## src/rtl/serial_paralelo_rx.sv

```systemverilog
// ---------------------------------------------------------------------------
// serial_paralelo_rx
// Receive-side serial-to-parallel converter for one PHY lane. It hunts the
// incoming bit stream for the COM symbol to find byte alignment. Once enough
// consecutive aligned COMs have been seen, it declares the lane active. From
// then on it presents every received byte, flagging the non-COM ones as valid.
//
// Ports
//   clk_8f    in   1  bit clock (8x byte rate); all logic on the rising edge
//   reset     in   1  synchronous, active-high reset
//   data_in   in   1  serial bit, MSB of each byte first
//   data_out  out  8  last byte received while active
//   valid_out out  1  data_out holds a non-COM byte received while active
//   active    out  1  lane aligned and locked (only reset clears it)
// ---------------------------------------------------------------------------
module serial_paralelo_rx #(
   parameter logic [7:0]  COM     = 8'hBC,
   parameter int unsigned NUM_COM = 4
) (
   input  logic       clk_8f,
   input  logic       reset,
   input  logic       data_in,
   output logic [7:0] data_out,
   output logic       valid_out,
   output logic       active
);

   typedef enum logic [1:0] {
      SEARCH,
      LOCK,
      ACTIVE
   } state_t;

   localparam logic [4:0] NUM_COM_W = 5'(NUM_COM);

   state_t     state;
   state_t     state_next;
   logic [6:0] sr;
   logic [7:0] nxt;
   logic [2:0] bit_cnt;
   logic [2:0] bit_cnt_next;
   logic [3:0] com_cnt;
   logic [3:0] com_cnt_next;
   logic [7:0] data_next;
   logic       valid_next;
   logic       active_next;
   logic       boundary;
   logic       is_com;

   // The byte that would be complete after this edge. Only seven history bits
   // need to be stored, because the eighth bit is the current data_in.
   assign nxt      = {sr, data_in};
   assign is_com   = (nxt == COM);
   assign boundary = (bit_cnt == 3'd7);

   // The shifter keeps running through reset. As a result, a COM that starts
   // arriving while reset is still high can be recognised on the first
   // edge after reset is released.
   always_ff @(posedge clk_8f) begin
      sr <= nxt[6:0];
   end

   // State and output registers. Reset overrides everything, including
   // a partially received byte or a partially completed lock attempt.
   always_ff @(posedge clk_8f) begin
      if (reset) begin
         state     <= SEARCH;
         bit_cnt   <= 3'd0;
         com_cnt   <= 4'd0;
         data_out  <= 8'h00;
         valid_out <= 1'b0;
         active    <= 1'b0;
      end else begin
         state     <= state_next;
         bit_cnt   <= bit_cnt_next;
         com_cnt   <= com_cnt_next;
         data_out  <= data_next;
         valid_out <= valid_next;
         active    <= active_next;
      end
   end

   // Next-state logic. SEARCH tests every bit position for a COM. LOCK checks
   // that a COM lands on each following byte boundary. In ACTIVE, a byte is
   // delivered at each boundary.
   always_comb begin
      state_next   = state;
      bit_cnt_next = bit_cnt;
      com_cnt_next = com_cnt;
      data_next    = data_out;
      valid_next   = valid_out;
      active_next  = active;

      unique case (state)
         SEARCH: begin
            if (is_com) begin
               bit_cnt_next = 3'd0;
               com_cnt_next = 4'd1;
               state_next   = LOCK;
            end
         end

         LOCK: begin
            bit_cnt_next = bit_cnt + 3'd1;
            if (boundary) begin
               if (is_com) begin
                  com_cnt_next = com_cnt + 4'd1;
                  if (({1'b0, com_cnt} + 5'd1) == NUM_COM_W) begin
                     state_next  = ACTIVE;
                     active_next = 1'b1;
                  end
               end else begin
                  // The alignment guess was wrong. Hunting restarts on the
                  // next edge, so this failed byte is not examined again.
                  com_cnt_next = 4'd0;
                  state_next   = SEARCH;
               end
            end
         end

         ACTIVE: begin
            bit_cnt_next = bit_cnt + 3'd1;
            if (boundary) begin
               data_next  = nxt;
               valid_next = !is_com;
            end
         end

         default: begin
            state_next = SEARCH;
         end
      endcase
   end

endmodule

```

## config.mk

```make
export PLATFORM = ihp-sg13g2
export DESIGN_NAME = serial_paralelo_rx
export DESIGN_NICKNAME = d
export VERILOG_FILES = /design/src/rtl/serial_paralelo_rx.sv
export SDC_FILE = /design/constraint.sdc
export NUM_CORES = 1
export LEC_CHECK = 0
export BUFFER_PORTS_ARGS = -buffer_cell sg13g2_buf_4
export CAP_MARGIN = 10
export CELL_PAD_IN_SITES_DETAIL_PLACEMENT = 1
export CELL_PAD_IN_SITES_GLOBAL_PLACEMENT = 1
export CORE_MARGIN = 20
export CORE_UTILIZATION = 46
export DETAILED_ROUTE_END_ITERATION = 10
export MAX_ROUTING_LAYER = Metal4
export PLACE_DENSITY = 0.76
export SYNTH_ARGS = -nofsm -noshare
export SYNTH_HDL_FRONTEND = slang
export SYNTH_SLANG_ARGS = --single-unit
```

## constraint.sdc

```tcl
create_clock -name clk_8f -period 1.3 [get_ports clk_8f]
set_input_delay 0.065 -clock clk_8f [delete_from_list [all_inputs] [get_ports clk_8f]]
set_output_delay 0.065 -clock clk_8f [all_outputs]
set_load 0.01 [all_outputs]
```

==> reports/summary.txt, run 1 <==
Psw - 0.1921 mW
kind of critical path - input port to flip-flop
Root Buffer - buf_4
Comb pwr share - 2.1%
CP Max Fanout - 7
Iter 0 DRT Violations - 42
syn_area_per_cell - 16.88 sq um
vias per std cell - 5.464
Leak Pwr - 102.9 nW
Top FF cell, synth - dfrbpq_1
unrepaired setup endpoints after global routing - no
Hold Fails Final Rpt - 0
Cells after Synth - 134
Tap Cells - 0
clock latency on the worst-skew pair - 0.19 ns
largest area contributor in the netlist - dfrbpq_1
CTS clk-pin slew, worst paths - 0.05 ns
final wirelength - 3.887 mm
hpwl dp - 3.107 mm
hold slack - 0.01698 ns
Reg power frac - 75.9%
Ports - 13
Final Net Count - 184
most frequent cell after synthesis - dfrbpq_1
switch share - 13.43%
number of synthesized register bits - 26
post-route setup TNS - 0 ns
Final Cycle Share - 86.73%
worst hold path depth - 2
die span in x - 110.1 microns
synthesized area - 0.002263 sq mm
gpl congestion - 0.5765
Seq/Total Area, Yosys - 56.30%
Die Y-Extent - 110.1 microns
status - complete, no violations
Fmax - 886.9 MHz
vias in the first global route - 1057
slew at the pin closest to its max-slew limit - 0.2303 ns
clock buffer count from CTS - 5
DR DRC count - 0
Commonest cells post-synth - 26 x dfrbpq_1, 23 x a21oi_1, 20 x nand2_1
Synth top area share - 56.30%
grt total ovfl - 0
Die ar. - 0.01213 sq mm
Antenna Violating Nets Remaining - 0
total track usage - 6.700%
# Post-CTS Setup Buffers - 0
Synth area leaders - dfrbpq_1 56%, a21oi_1 9.2%, nand2_1 6.4%
vias - 989
first-pass GRT wire length - 6.480 mm
Int Pwr - 1.238 mW
PwrDens - 527.4 mW/mm^2
Max IR drop VDD - 0.004832 V
antenna violations before repair - 0
max cap viols - 0
Core Area - 0.004473 sq mm
Max transition margin - 90.81%
Finish-stage setup viols - 0
Final Core Density - 60.65%
htree depth - 2
clk buf depth - 2
Synth-to-Final Area Change - 19.89%
WL per Instance - 21.48 microns
Netlist cell types - 29
Setup crit start kind - input port
skew final - 0.004879 ns
CP arrival - 1.20 ns
IO buf count - 12
Worst R2R Path Depth - 5
ant diodes - 0
hold crit path type - input port to flip-flop
row cnt - 17
Yosys warnings - 1
largest net degree at the start of global routing - 9
Tmin final - 1.128 ns
max-slew violation count - 0
Clock power frac - 22.0%
CTS resizes - 0
Worst EP required - 1.37 ns
CTS Sinks - 26
max-fanout violation count - 0
initial core utilization - 50.59%
drt pass-1 iters - 4
share of layout cells above drive strength 1 - 12.15%
Critical Path Sink Type - flip-flop
CTS tree - built
## path summary, 6_finish.rpt
| path | from | endpoint | slack [ns] |
|---|---|---|---|
| worst max register to register | sr[1]$_DFF_P_ | com_cnt[3]$_SDFFE_PP0P_ | 0.23 |
| worst max-delay path | data_in | com_cnt[3]$_SDFFE_PP0P_ | 0.17 |
| worst min register to register | sr[5]$_DFF_P_ | sr[6]$_DFF_P_ | 0.22 |
| worst min-delay path | reset | data_out[0]$_SDFFE_PP0P_ | 0.02 |
## state kept, by name (all words and copies together), names as in the netlist
| signal | count |
|---|---|
| com_cnt | 4 |
| active | 1 |
| sr | 7 |
| bit_cnt | 3 |
| data_out | 8 |
| state | 2 |
| valid_out | 1 |
## layout by cell type, fill, tap and decap left out, drive strengths merged, types with 2 or more instances in the layout
| cell | n |
|---|---|
| a221oi | 2 |
| mux2 | 2 |
| nand3 | 6 |
| buf | 26 |
| tiehi | 26 |
| inv | 9 |
| a21oi | 23 |
| nor2b | 4 |
| nand2b | 5 |
| a22oi | 2 |
| and2 | 3 |
| nand2 | 20 |
| nor3 | 3 |
| or2 | 3 |
| o21ai | 5 |
| nor2 | 8 |
| dfrbpq | 26 |
## power groups by stage
| stage | Sequential [mW] | Combinational, mW | Clock [mW] |
|---|---|---|---|
| finish | 1.09 | 0.0294 | 0.315 |
| global route | 1.09 | 0.0338 | 0.348 |
| CTS | 1.09 | 0.0278 | 0.325 |
| detailed placement | 1.10 | 0.0258 | 0 |
| global placement | 1.10 | 0.0257 | 0 |
| floorplan | 1.10 | 0.0186 | 0 |
## area by class of cell
class,count,area (sq um)
inverters,7,38.10
clock inverters,2,10.89
tie cells,26,188.7
flip-flops and latches,26,1274
multi-input cells,93,872.7
clock buffers,5,72.58
fillers,304,1760
repair buffers,22,255.8
## through the flow
stage	cells	instance area (sq um)	setup WS [ns]	power [mW]
after detailed placement	173	2613	0.2160	1.126
after floorplan	159	2444	0.3696	1.117
after CTS	181	2713	0.1657	1.438
after global placement	173	2613	0.2409	1.126
after global routing	181	2713	0.09925	1.468
final	181	2713	0.1725	1.431
## critical path, stage by stage
cell and delay, ns:
dlygate4sd3_1 0.36, buf_4 0.08, nor2b_1 0.08, nand4_1 0.22, buf_1 0.19, o21ai_1 0.13
a21oi_1 0.08
## repair_timing
item | CTS | global route
setup endpoints to repair | 0 | 0
hold buffers | 1 | 0
hold endpoints to repair | 1 | 0
## metal layers
layer | routed length (microns) | vias to the layer above | global-route usage (%)
Metal4 | 43 | 0 | 0
Metal1 | - | 540 | -
Metal3 | 1420 | 10 | 6.529
Metal2 | 2423 | 439 | 13.63
Metal5 | 0 | - | -
## kinds of logic (layout without fill, tap and decap cells)
logic type      Yosys count  after routing  synth area share, %
flops                    26             26                56.30
compound gates           33             33                14.03
other cells               1             26               0.3208
xor+xnor                  2              2                1.283
simple gates             56             56                21.65
buf+inv                  14             36                4.812
mux                       2              2                1.604
No activity file was read; power rests on OpenSTA's default activity.
==> run 2: changes to the inputs <==
Settings changed: ABC_AREA set to 1, CORE_UTILIZATION 46 to 45, PLACE_DENSITY 0.76 to 0.75, SKIP_LAST_GASP set to 1.
==> reports/summary.txt, run 2 <==
status - complete, no violations
final wirelength - 3.646 mm (-6.2%)
clock latency on the worst-skew pair - 0.19 ns (about the same)
max-slew violation count - 0 (unchanged)
WL per Instance - 19.71 microns (-8.2%)
Top Registers - data_out: 8 flops, sr: 7 flops, com_cnt: 4 flops
CP arrival - 1.16 ns (-0.04 ns)
share of layout cells above drive strength 1 - 13.51% (+1.4 points)
synthesized area - 0.002210 sq mm (-2.3%)
Top FF cell, synth - dfrbpq_1
Ports - 13 (unchanged)
hold slack - 0.02502 ns (+0.008045 ns)
total track usage - 6.335% (-0.37 points)
CTS tree - built
largest reg by FF count - data_out
Critical Path Start - data_in
fillcell total - 313 (+3.0%)
largest family of logic cells by synthesized area - simple AND/OR/NAND/NOR gates
XOR/XNOR Fraction of Synth Area - 1.970% (+0.69 points)
syn_area_per_cell - 16.01 sq um (-5.2%)
CTS Sinks - 26 (unchanged)
Commonest cells post-synth - 26 x dfrbpq_1, 21 x inv_1, 19 x nand2_1
vias per std cell - 5.092 (-6.8%)
PnR worst setup slack - 0.2177 ns (+0.04525 ns)
slew at the pin closest to its max-slew limit - 0.2021 ns (-0.02817 ns)
most frequent cell after synthesis - dfrbpq_1
Synth area leaders - dfrbpq_1 58%, a21oi_1 6.6%, nand2_1 6.2%
number of synthesized register bits - 26 (unchanged)
post-route cell area - 0.002656 sq mm (-2.1%)
Final Net Count - 188 (+2.2%)
placed cell area - 0.002556 sq mm (-2.2%)
Total Power - 1.436 mW (+0.37%)
unrepaired setup endpoints after global routing - no
non-filler instance count after layout - 185 (+2.2%)
ant diodes - 0 (unchanged)
Reg2Reg Setup Slack - 0.23 ns (about the same)
max reg flops - 8 (unchanged)
CTS resizes - 0 (unchanged)
DR DRC count - 0 (unchanged)
Antenna Violating Nets Remaining - 0 (unchanged)
hold crit path type - input port to flip-flop
vias - 942 (-4.8%)
largest net degree at the start of global routing - 9 (unchanged)
CP endpoint - com_cnt[3]$_SDFFE_PP0P_
Compound-Gate Fraction of Synth Area - 12.81% (-1.2 points)
simple-gate portion of the synthesized area - 19.87% (-1.8 points)
row cnt - 17 (unchanged)
Max transition margin - 91.94% (+1.1 points)
CTS clk-pin slew, worst paths - 0.05 ns (about the same)
gr busiest metal - Metal2
Cells after Synth - 138 (+3.0%)
Root Buffer - buf_4
placed cell count - 177 (+2.3%)
first-pass GRT wire length - 6.112 mm (-5.7%)
worst hold path depth - 2 (unchanged)
gpl congestion - 0.5711 (-0.94%)
Worst R2R Path Depth - 7 (+2)
Hold Fails Final Rpt - 0 (unchanged)
die span in x - 110.1 microns (about the same)
IO buf count - 12 (unchanged)
Fmax - 924.0 MHz (+4.2%)
antenna violations before repair - 0 (unchanged)
Iter 0 DRT Violations - 34 (-19%)
Core Area - 0.004473 sq mm (unchanged)
Reg2Reg Launch Point - bit_cnt[0]$_SDFFE_PP0P_
Die Y-Extent - 110.1 microns (about the same)
PwrDens - 540.6 mW/mm^2 (+2.5%)
drt pass-1 iters - 4 (unchanged)
kind of critical path - input port to flip-flop
Tap Cells - 0 (unchanged)
dpl ws - 0.2311 ns (+0.01517 ns)
clk buf depth - 2 (unchanged)
hpwl dp - 2.970 mm (-4.4%)
most frequent cells in the layout - 26 x dfrbpq_1, 26 x tiehi, 23 x inv_1, 19 x nand2_1, 17 x buf_4
Critical Path Sink Type - flip-flop
Final Cycle Share - 83.25% (-3.5 points)
Leak Pwr - 104.5 nW (+1.5%)
Final Core Density - 59.39% (-1.3 points)
Metal4 Use GR - 0% (unchanged)
initial core utilization - 49.41% (-1.2 points)
Setup crit start kind - input port
Netlist cell types - 19 (-34%)
max-fanout violation count - 0 (unchanged)
Metal2 Track Usage GR - 11.67% (-2.0 points)
largest area contributor in the netlist - dfrbpq_1
grt total ovfl - 0 (unchanged)
vias in the first global route - 1075 (+1.7%)
Seq/Total Area, Yosys - 57.64% (+1.3 points)
clock buffer count from CTS - 5 (unchanged)
post-route setup TNS - 0 ns (unchanged)
Synth-to-Final Area Change - 20.20%
Die ar. - 0.01212 sq mm (about the same)
GRT Metal3 Usage - 7.090% (+0.56 points)
CP Max Fanout - 5 (-2)
reg2reg end - com_cnt[3]$_SDFFE_PP0P_
Tmin final - 1.082 ns (-0.04525 ns)
Synth top area share - 57.64% (+1.3 points)
Worst EP required - 1.38 ns (about the same)
htree depth - 2 (unchanged)
post-synthesis mux area share - 0% (-1.6 points)
Finish-stage setup viols - 0 (unchanged)
Yosys warnings - 1 (unchanged)
max cap viols - 0 (unchanged)
Max IR drop VDD - 0.005312 V (+9.9%)
skew final - 0.003695 ns (-0.001184 ns)
## run 2: report_power, final
group	switching (mW)	internal [mW]
registers	0.00520	1.08
clock network	0.166	0.147
logic	0.0260	0.0101
total	0.197	1.24
## run 2: what timing repair did
action / CTS / global route
setup buffers: 0 / 0
endpoints found under the hold margin: 1 / 0
hold buffers: 1 / 0
## run 2: cells by family (layout without fill, tap and decap cells)
logic type	after synthesis	count (layout)
AO/OA/AOI/OAI	30	30
AND/OR/NAND/NOR	54	54
flip-flops	26	26
other	1	26
XOR/XNOR	3	3
buffers and inverters	24	46
## run 2: worst min-delay path by stage
stage / start / to / slack, ns
finish: reset / active$_SDFFE_PP0P_ / 0.03
global route: reset / active$_SDFFE_PP0P_ / 0.02
CTS: reset / active$_SDFFE_PP0P_ / 0.02
detailed placement: data_in / sr[0]$_DFF_P_ / 0.17
global placement: data_in / sr[0]$_DFF_P_ / 0.17
floorplan: data_in / sr[0]$_DFF_P_ / 0.1
## run 2: layout make-up
class                   count  area, sq um  share of cell area (%)
clock inverters             2        10.89                  0.4098
inverters                  22        125.2                   4.713
repair buffers             17        219.5                   8.265
tie cells                  26        188.7                   7.104
clock buffers               5        72.58                   2.732
flip-flops and latches     26         1274                   47.95
multi-input cells          87        765.7                   28.83
## run 2: metal layers
metal	wire [microns]	share of wire (%)
Metal2	2035	56
Metal3	1576	43
Metal4	34	0.93
Metal5	0	0
## run 2: critical path: stages
cell and delay (ns):
dlygate4sd3_1 0.36, buf_4 0.08, inv_1 0.06, nand2_1 0.05, nor2_1 0.07, nand2_2 0.08
nand2_2 0.07, nand3_1 0.16, nand2_1 0.08, a21oi_1 0.07
==> run 3: changes to the inputs <==
Settings changed: CORE_UTILIZATION 45 to 41, PLACE_DENSITY 0.75 to 0.72.
Clock period 1.3 ns to 0.9 ns, I/O delays scaled along.
==> reports/summary.txt, run 3 (synthesis results as in run 2) <==
status - finished, violations left
failing checks - negative setup slack
slew at the pin closest to its max-slew limit - 0.1569 ns (-0.04527 ns)
non-filler instance count after layout - 223 (+21%)
max reg flops - 8 (unchanged)
row cnt - 18 (+1)
largest net degree at the start of global routing - 9 (unchanged)
most frequent cells in the layout - 37 x buf_1, 26 x tiehi, 20 x inv_1, 20 x dfrbpq_1, 17 x buf_4
initial core utilization - 44.52% (-4.9 points)
htree depth - 2 (unchanged)
CTS Sinks - 26 (unchanged)
Fmax - 1057 MHz
Int Pwr - 1.805 mW (+46%)
share of layout cells above drive strength 1 - 23.32% (+9.8 points)
CTS clk-pin slew, worst paths - 0.05 ns (about the same)
Final Net Count - 226 (+20%)
Worst R2R Path Depth - 9 (+2)
Iter 0 DRT Violations - 45 (+32%)
clk buf depth - 2 (unchanged)
Metal4 routed WL - 81 microns (+140%)
gpl congestion - 0.5816 (+1.8%)
hpwl dp - 3.029 mm (+2.0%)
Metal3 routed WL - 1.827 mm (+16%)
hold crit path type - input port to flip-flop
IO buf count - 12 (unchanged)
hold path start - reset
placed cell count - 194 (+9.6%)
Setup crit start kind - flip-flop
ant diodes - 0 (unchanged)
unrepaired setup endpoints after global routing - yes
Clock power frac - 21.8% (about the same)
total track usage - 6.967% (+0.63 points)
Core Area - 0.004964 sq mm (+11%)
vias in the first global route - 1201 (+12%)
Critical Path Start - sr[5]$_DFF_P_
clock latency on the worst-skew pair - 0.19 ns (about the same)
CTS tree - built
Antenna Violating Nets Remaining - 0 (unchanged)
Leak Pwr - 108.8 nW (+4.2%)
CP Max Fanout - 5 (unchanged)
Final Cycle Share - 105.1%
Finish-stage setup viols - 16 (+16)
antenna violations before repair - 0 (unchanged)
PnR worst setup slack - -0.04602 ns (-0.2637 ns)
Critical Path Sink Type - flip-flop
Tmin final - 0.9460 ns
Tap Cells - 0 (unchanged)
DR DRC count - 0 (unchanged)
Psw - 0.3037 mW (+54%)
Reg power frac - 74.7% (-1.0 points)
Hold Fails Final Rpt - 0 (unchanged)
Reg2Reg Setup Slack - -0.05 ns (-0.28 ns)
grt total ovfl - 0 (unchanged)
Ports - 13 (unchanged)
CP arrival - 1.03 ns (-0.13 ns)
drt pass-1 iters - 4 (unchanged)
max cap viols - 0 (unchanged)
area of the multi-input gates - 814.7 sq um (+6.4%)
largest reg by FF count - data_out
switch share - 14.40% (+0.68 points)
kind of critical path - flip-flop to flip-flop
vias per std cell - 5.004 (-1.7%)
Max IR drop VDD - 0.007400 V (+39%)
placed cell area - 0.002700 sq mm (+5.6%)
vias - 1116 (+18%)
WL per Instance - 18.98 microns (-3.7%)
Hold Path Sink - state[1]$_SDFFE_PP0P_
Seq. cell area - 0.001285 sq mm (+0.85%)
Synth-to-Final Area Change - 38.34%
max-fanout violation count - 0 (unchanged)
Comb pwr share - 3.4% (+0.9 points)
dpl ws - -0.06919 ns (-0.3003 ns)
reg2reg end - bit_cnt[1]$_SDFFE_PP0P_
Top Registers - data_out: 8 flops, sr: 7 flops, com_cnt: 4 flops
Root Buffer - buf_4
PwrDens - 689.8 mW/mm^2 (+28%)
Worst path max stage delay - 0.21 ns (-0.15 ns)
Die Y-Extent - 113.4 microns (+3.0%)
first-pass GRT wire length - 7.077 mm (+16%)
Reg2Reg Launch Point - sr[5]$_DFF_P_
most frequent CP cell - nand2_2
post-route cell area - 0.003057 sq mm (+15%)
final wirelength - 4.233 mm (+16%)
Worst EP required - 0.98 ns (-0.40 ns)
clock buffer count from CTS - 5 (unchanged)
Metal2 WL - 2.324 mm (+14%)
worst hold path depth - 2 (unchanged)
worst path cell trace - inv_4, nand2_2, nor2_2, nand2_2, nand2_2, buf_1, nand4_1, nand2_1, nor2_1
slowest cell on the critical path - dfrbpq_2
Die ar. - 0.01286 sq mm (+6.2%)
die span in x - 113.4 microns (+3.0%)
most common cell after layout, fill and taps aside - buf_1
skew final - 0.003736 ns (+0.00004175 ns)
Total Power - 2.109 mW (+47%)
Max transition margin - 93.74% (+1.8 points)
fillcell total - 365 (+17%)
max-slew violation count - 0 (unchanged)
-- run 3: timing repair --
item / in CTS / in global routing
cloned: 0 / 0
setup buffers: 14 / 9
resized for setup: 23 / 6
endpoints found under the hold margin: 1 / 0
hold buffers: 1 / 0
endpoints found under the setup margin: 14 / 19
pin swaps: 14 / 11
-- run 3: worst max-delay path, delay by kind of cell, from the launching register on --
family | cells | cell delay, ns
buffers and inverters | 2 | 0.12
AND/OR/NAND/NOR | 7 | 0.50
flip-flops | 1 | 0.21
-- run 3: layout make-up --
type | instances | area share (%)
flip-flops and latches | 26 | 42.02
clock buffers | 5 | 2.374
tie cells | 26 | 6.172
inverters | 22 | 4.510
clock inverters | 2 | 0.3561
repair buffers | 55 | 17.92
multi-input cells | 87 | 26.65
-- run 3: worst max-delay path by stage --
stage                                    end  slack (ns)  cells after the start
floorplan           data_out[6]$_SDFFE_PP0P_        0.03                      5
global placement     com_cnt[2]$_SDFFE_PP0P_       -0.01                      7
detailed placement   com_cnt[1]$_SDFFE_PP0P_       -0.07                      7
CTS                  com_cnt[1]$_SDFFE_PP0P_       -0.02                      6
global route         bit_cnt[1]$_SDFFE_PP0P_       -0.13                      9
finish               bit_cnt[1]$_SDFFE_PP0P_       -0.05                      9
-- run 3: stage by stage --
stage          hold WS [ns]  util, %  setup TNS (ns)
2_1_floorplan       0.07723        -               0
3_5_place_dp         0.1445    54.39         -0.4224
3_3_place_gp         0.1445    54.39        -0.03114
4_1_cts            0.009078    60.12         -0.1271
5_1_grt            0.002872    61.59          -1.556
6_report            0.01247    61.59         -0.3103
-- run 3: layer usage --
metal / share of wire [%] / vias up / global-route usage [%]
Metal1: - / 607 / -
Metal2: 55 / 494 / 12.96
Metal3: 43 / 15 / 7.613
Metal4: 1.9 / 0 / 0.1140
Metal5: 0 / - / -
-- run 3: power groups by stage --
stage	logic (mW)	registers (mW)	clock network, mW
after floorplan	0.0343	1.59	0
after global placement	0.0556	1.59	0
after detailed placement	0.0567	1.59	0
after CTS	0.0670	1.57	0.479
after global routing	0.0837	1.57	0.527
final	0.0725	1.58	0.460
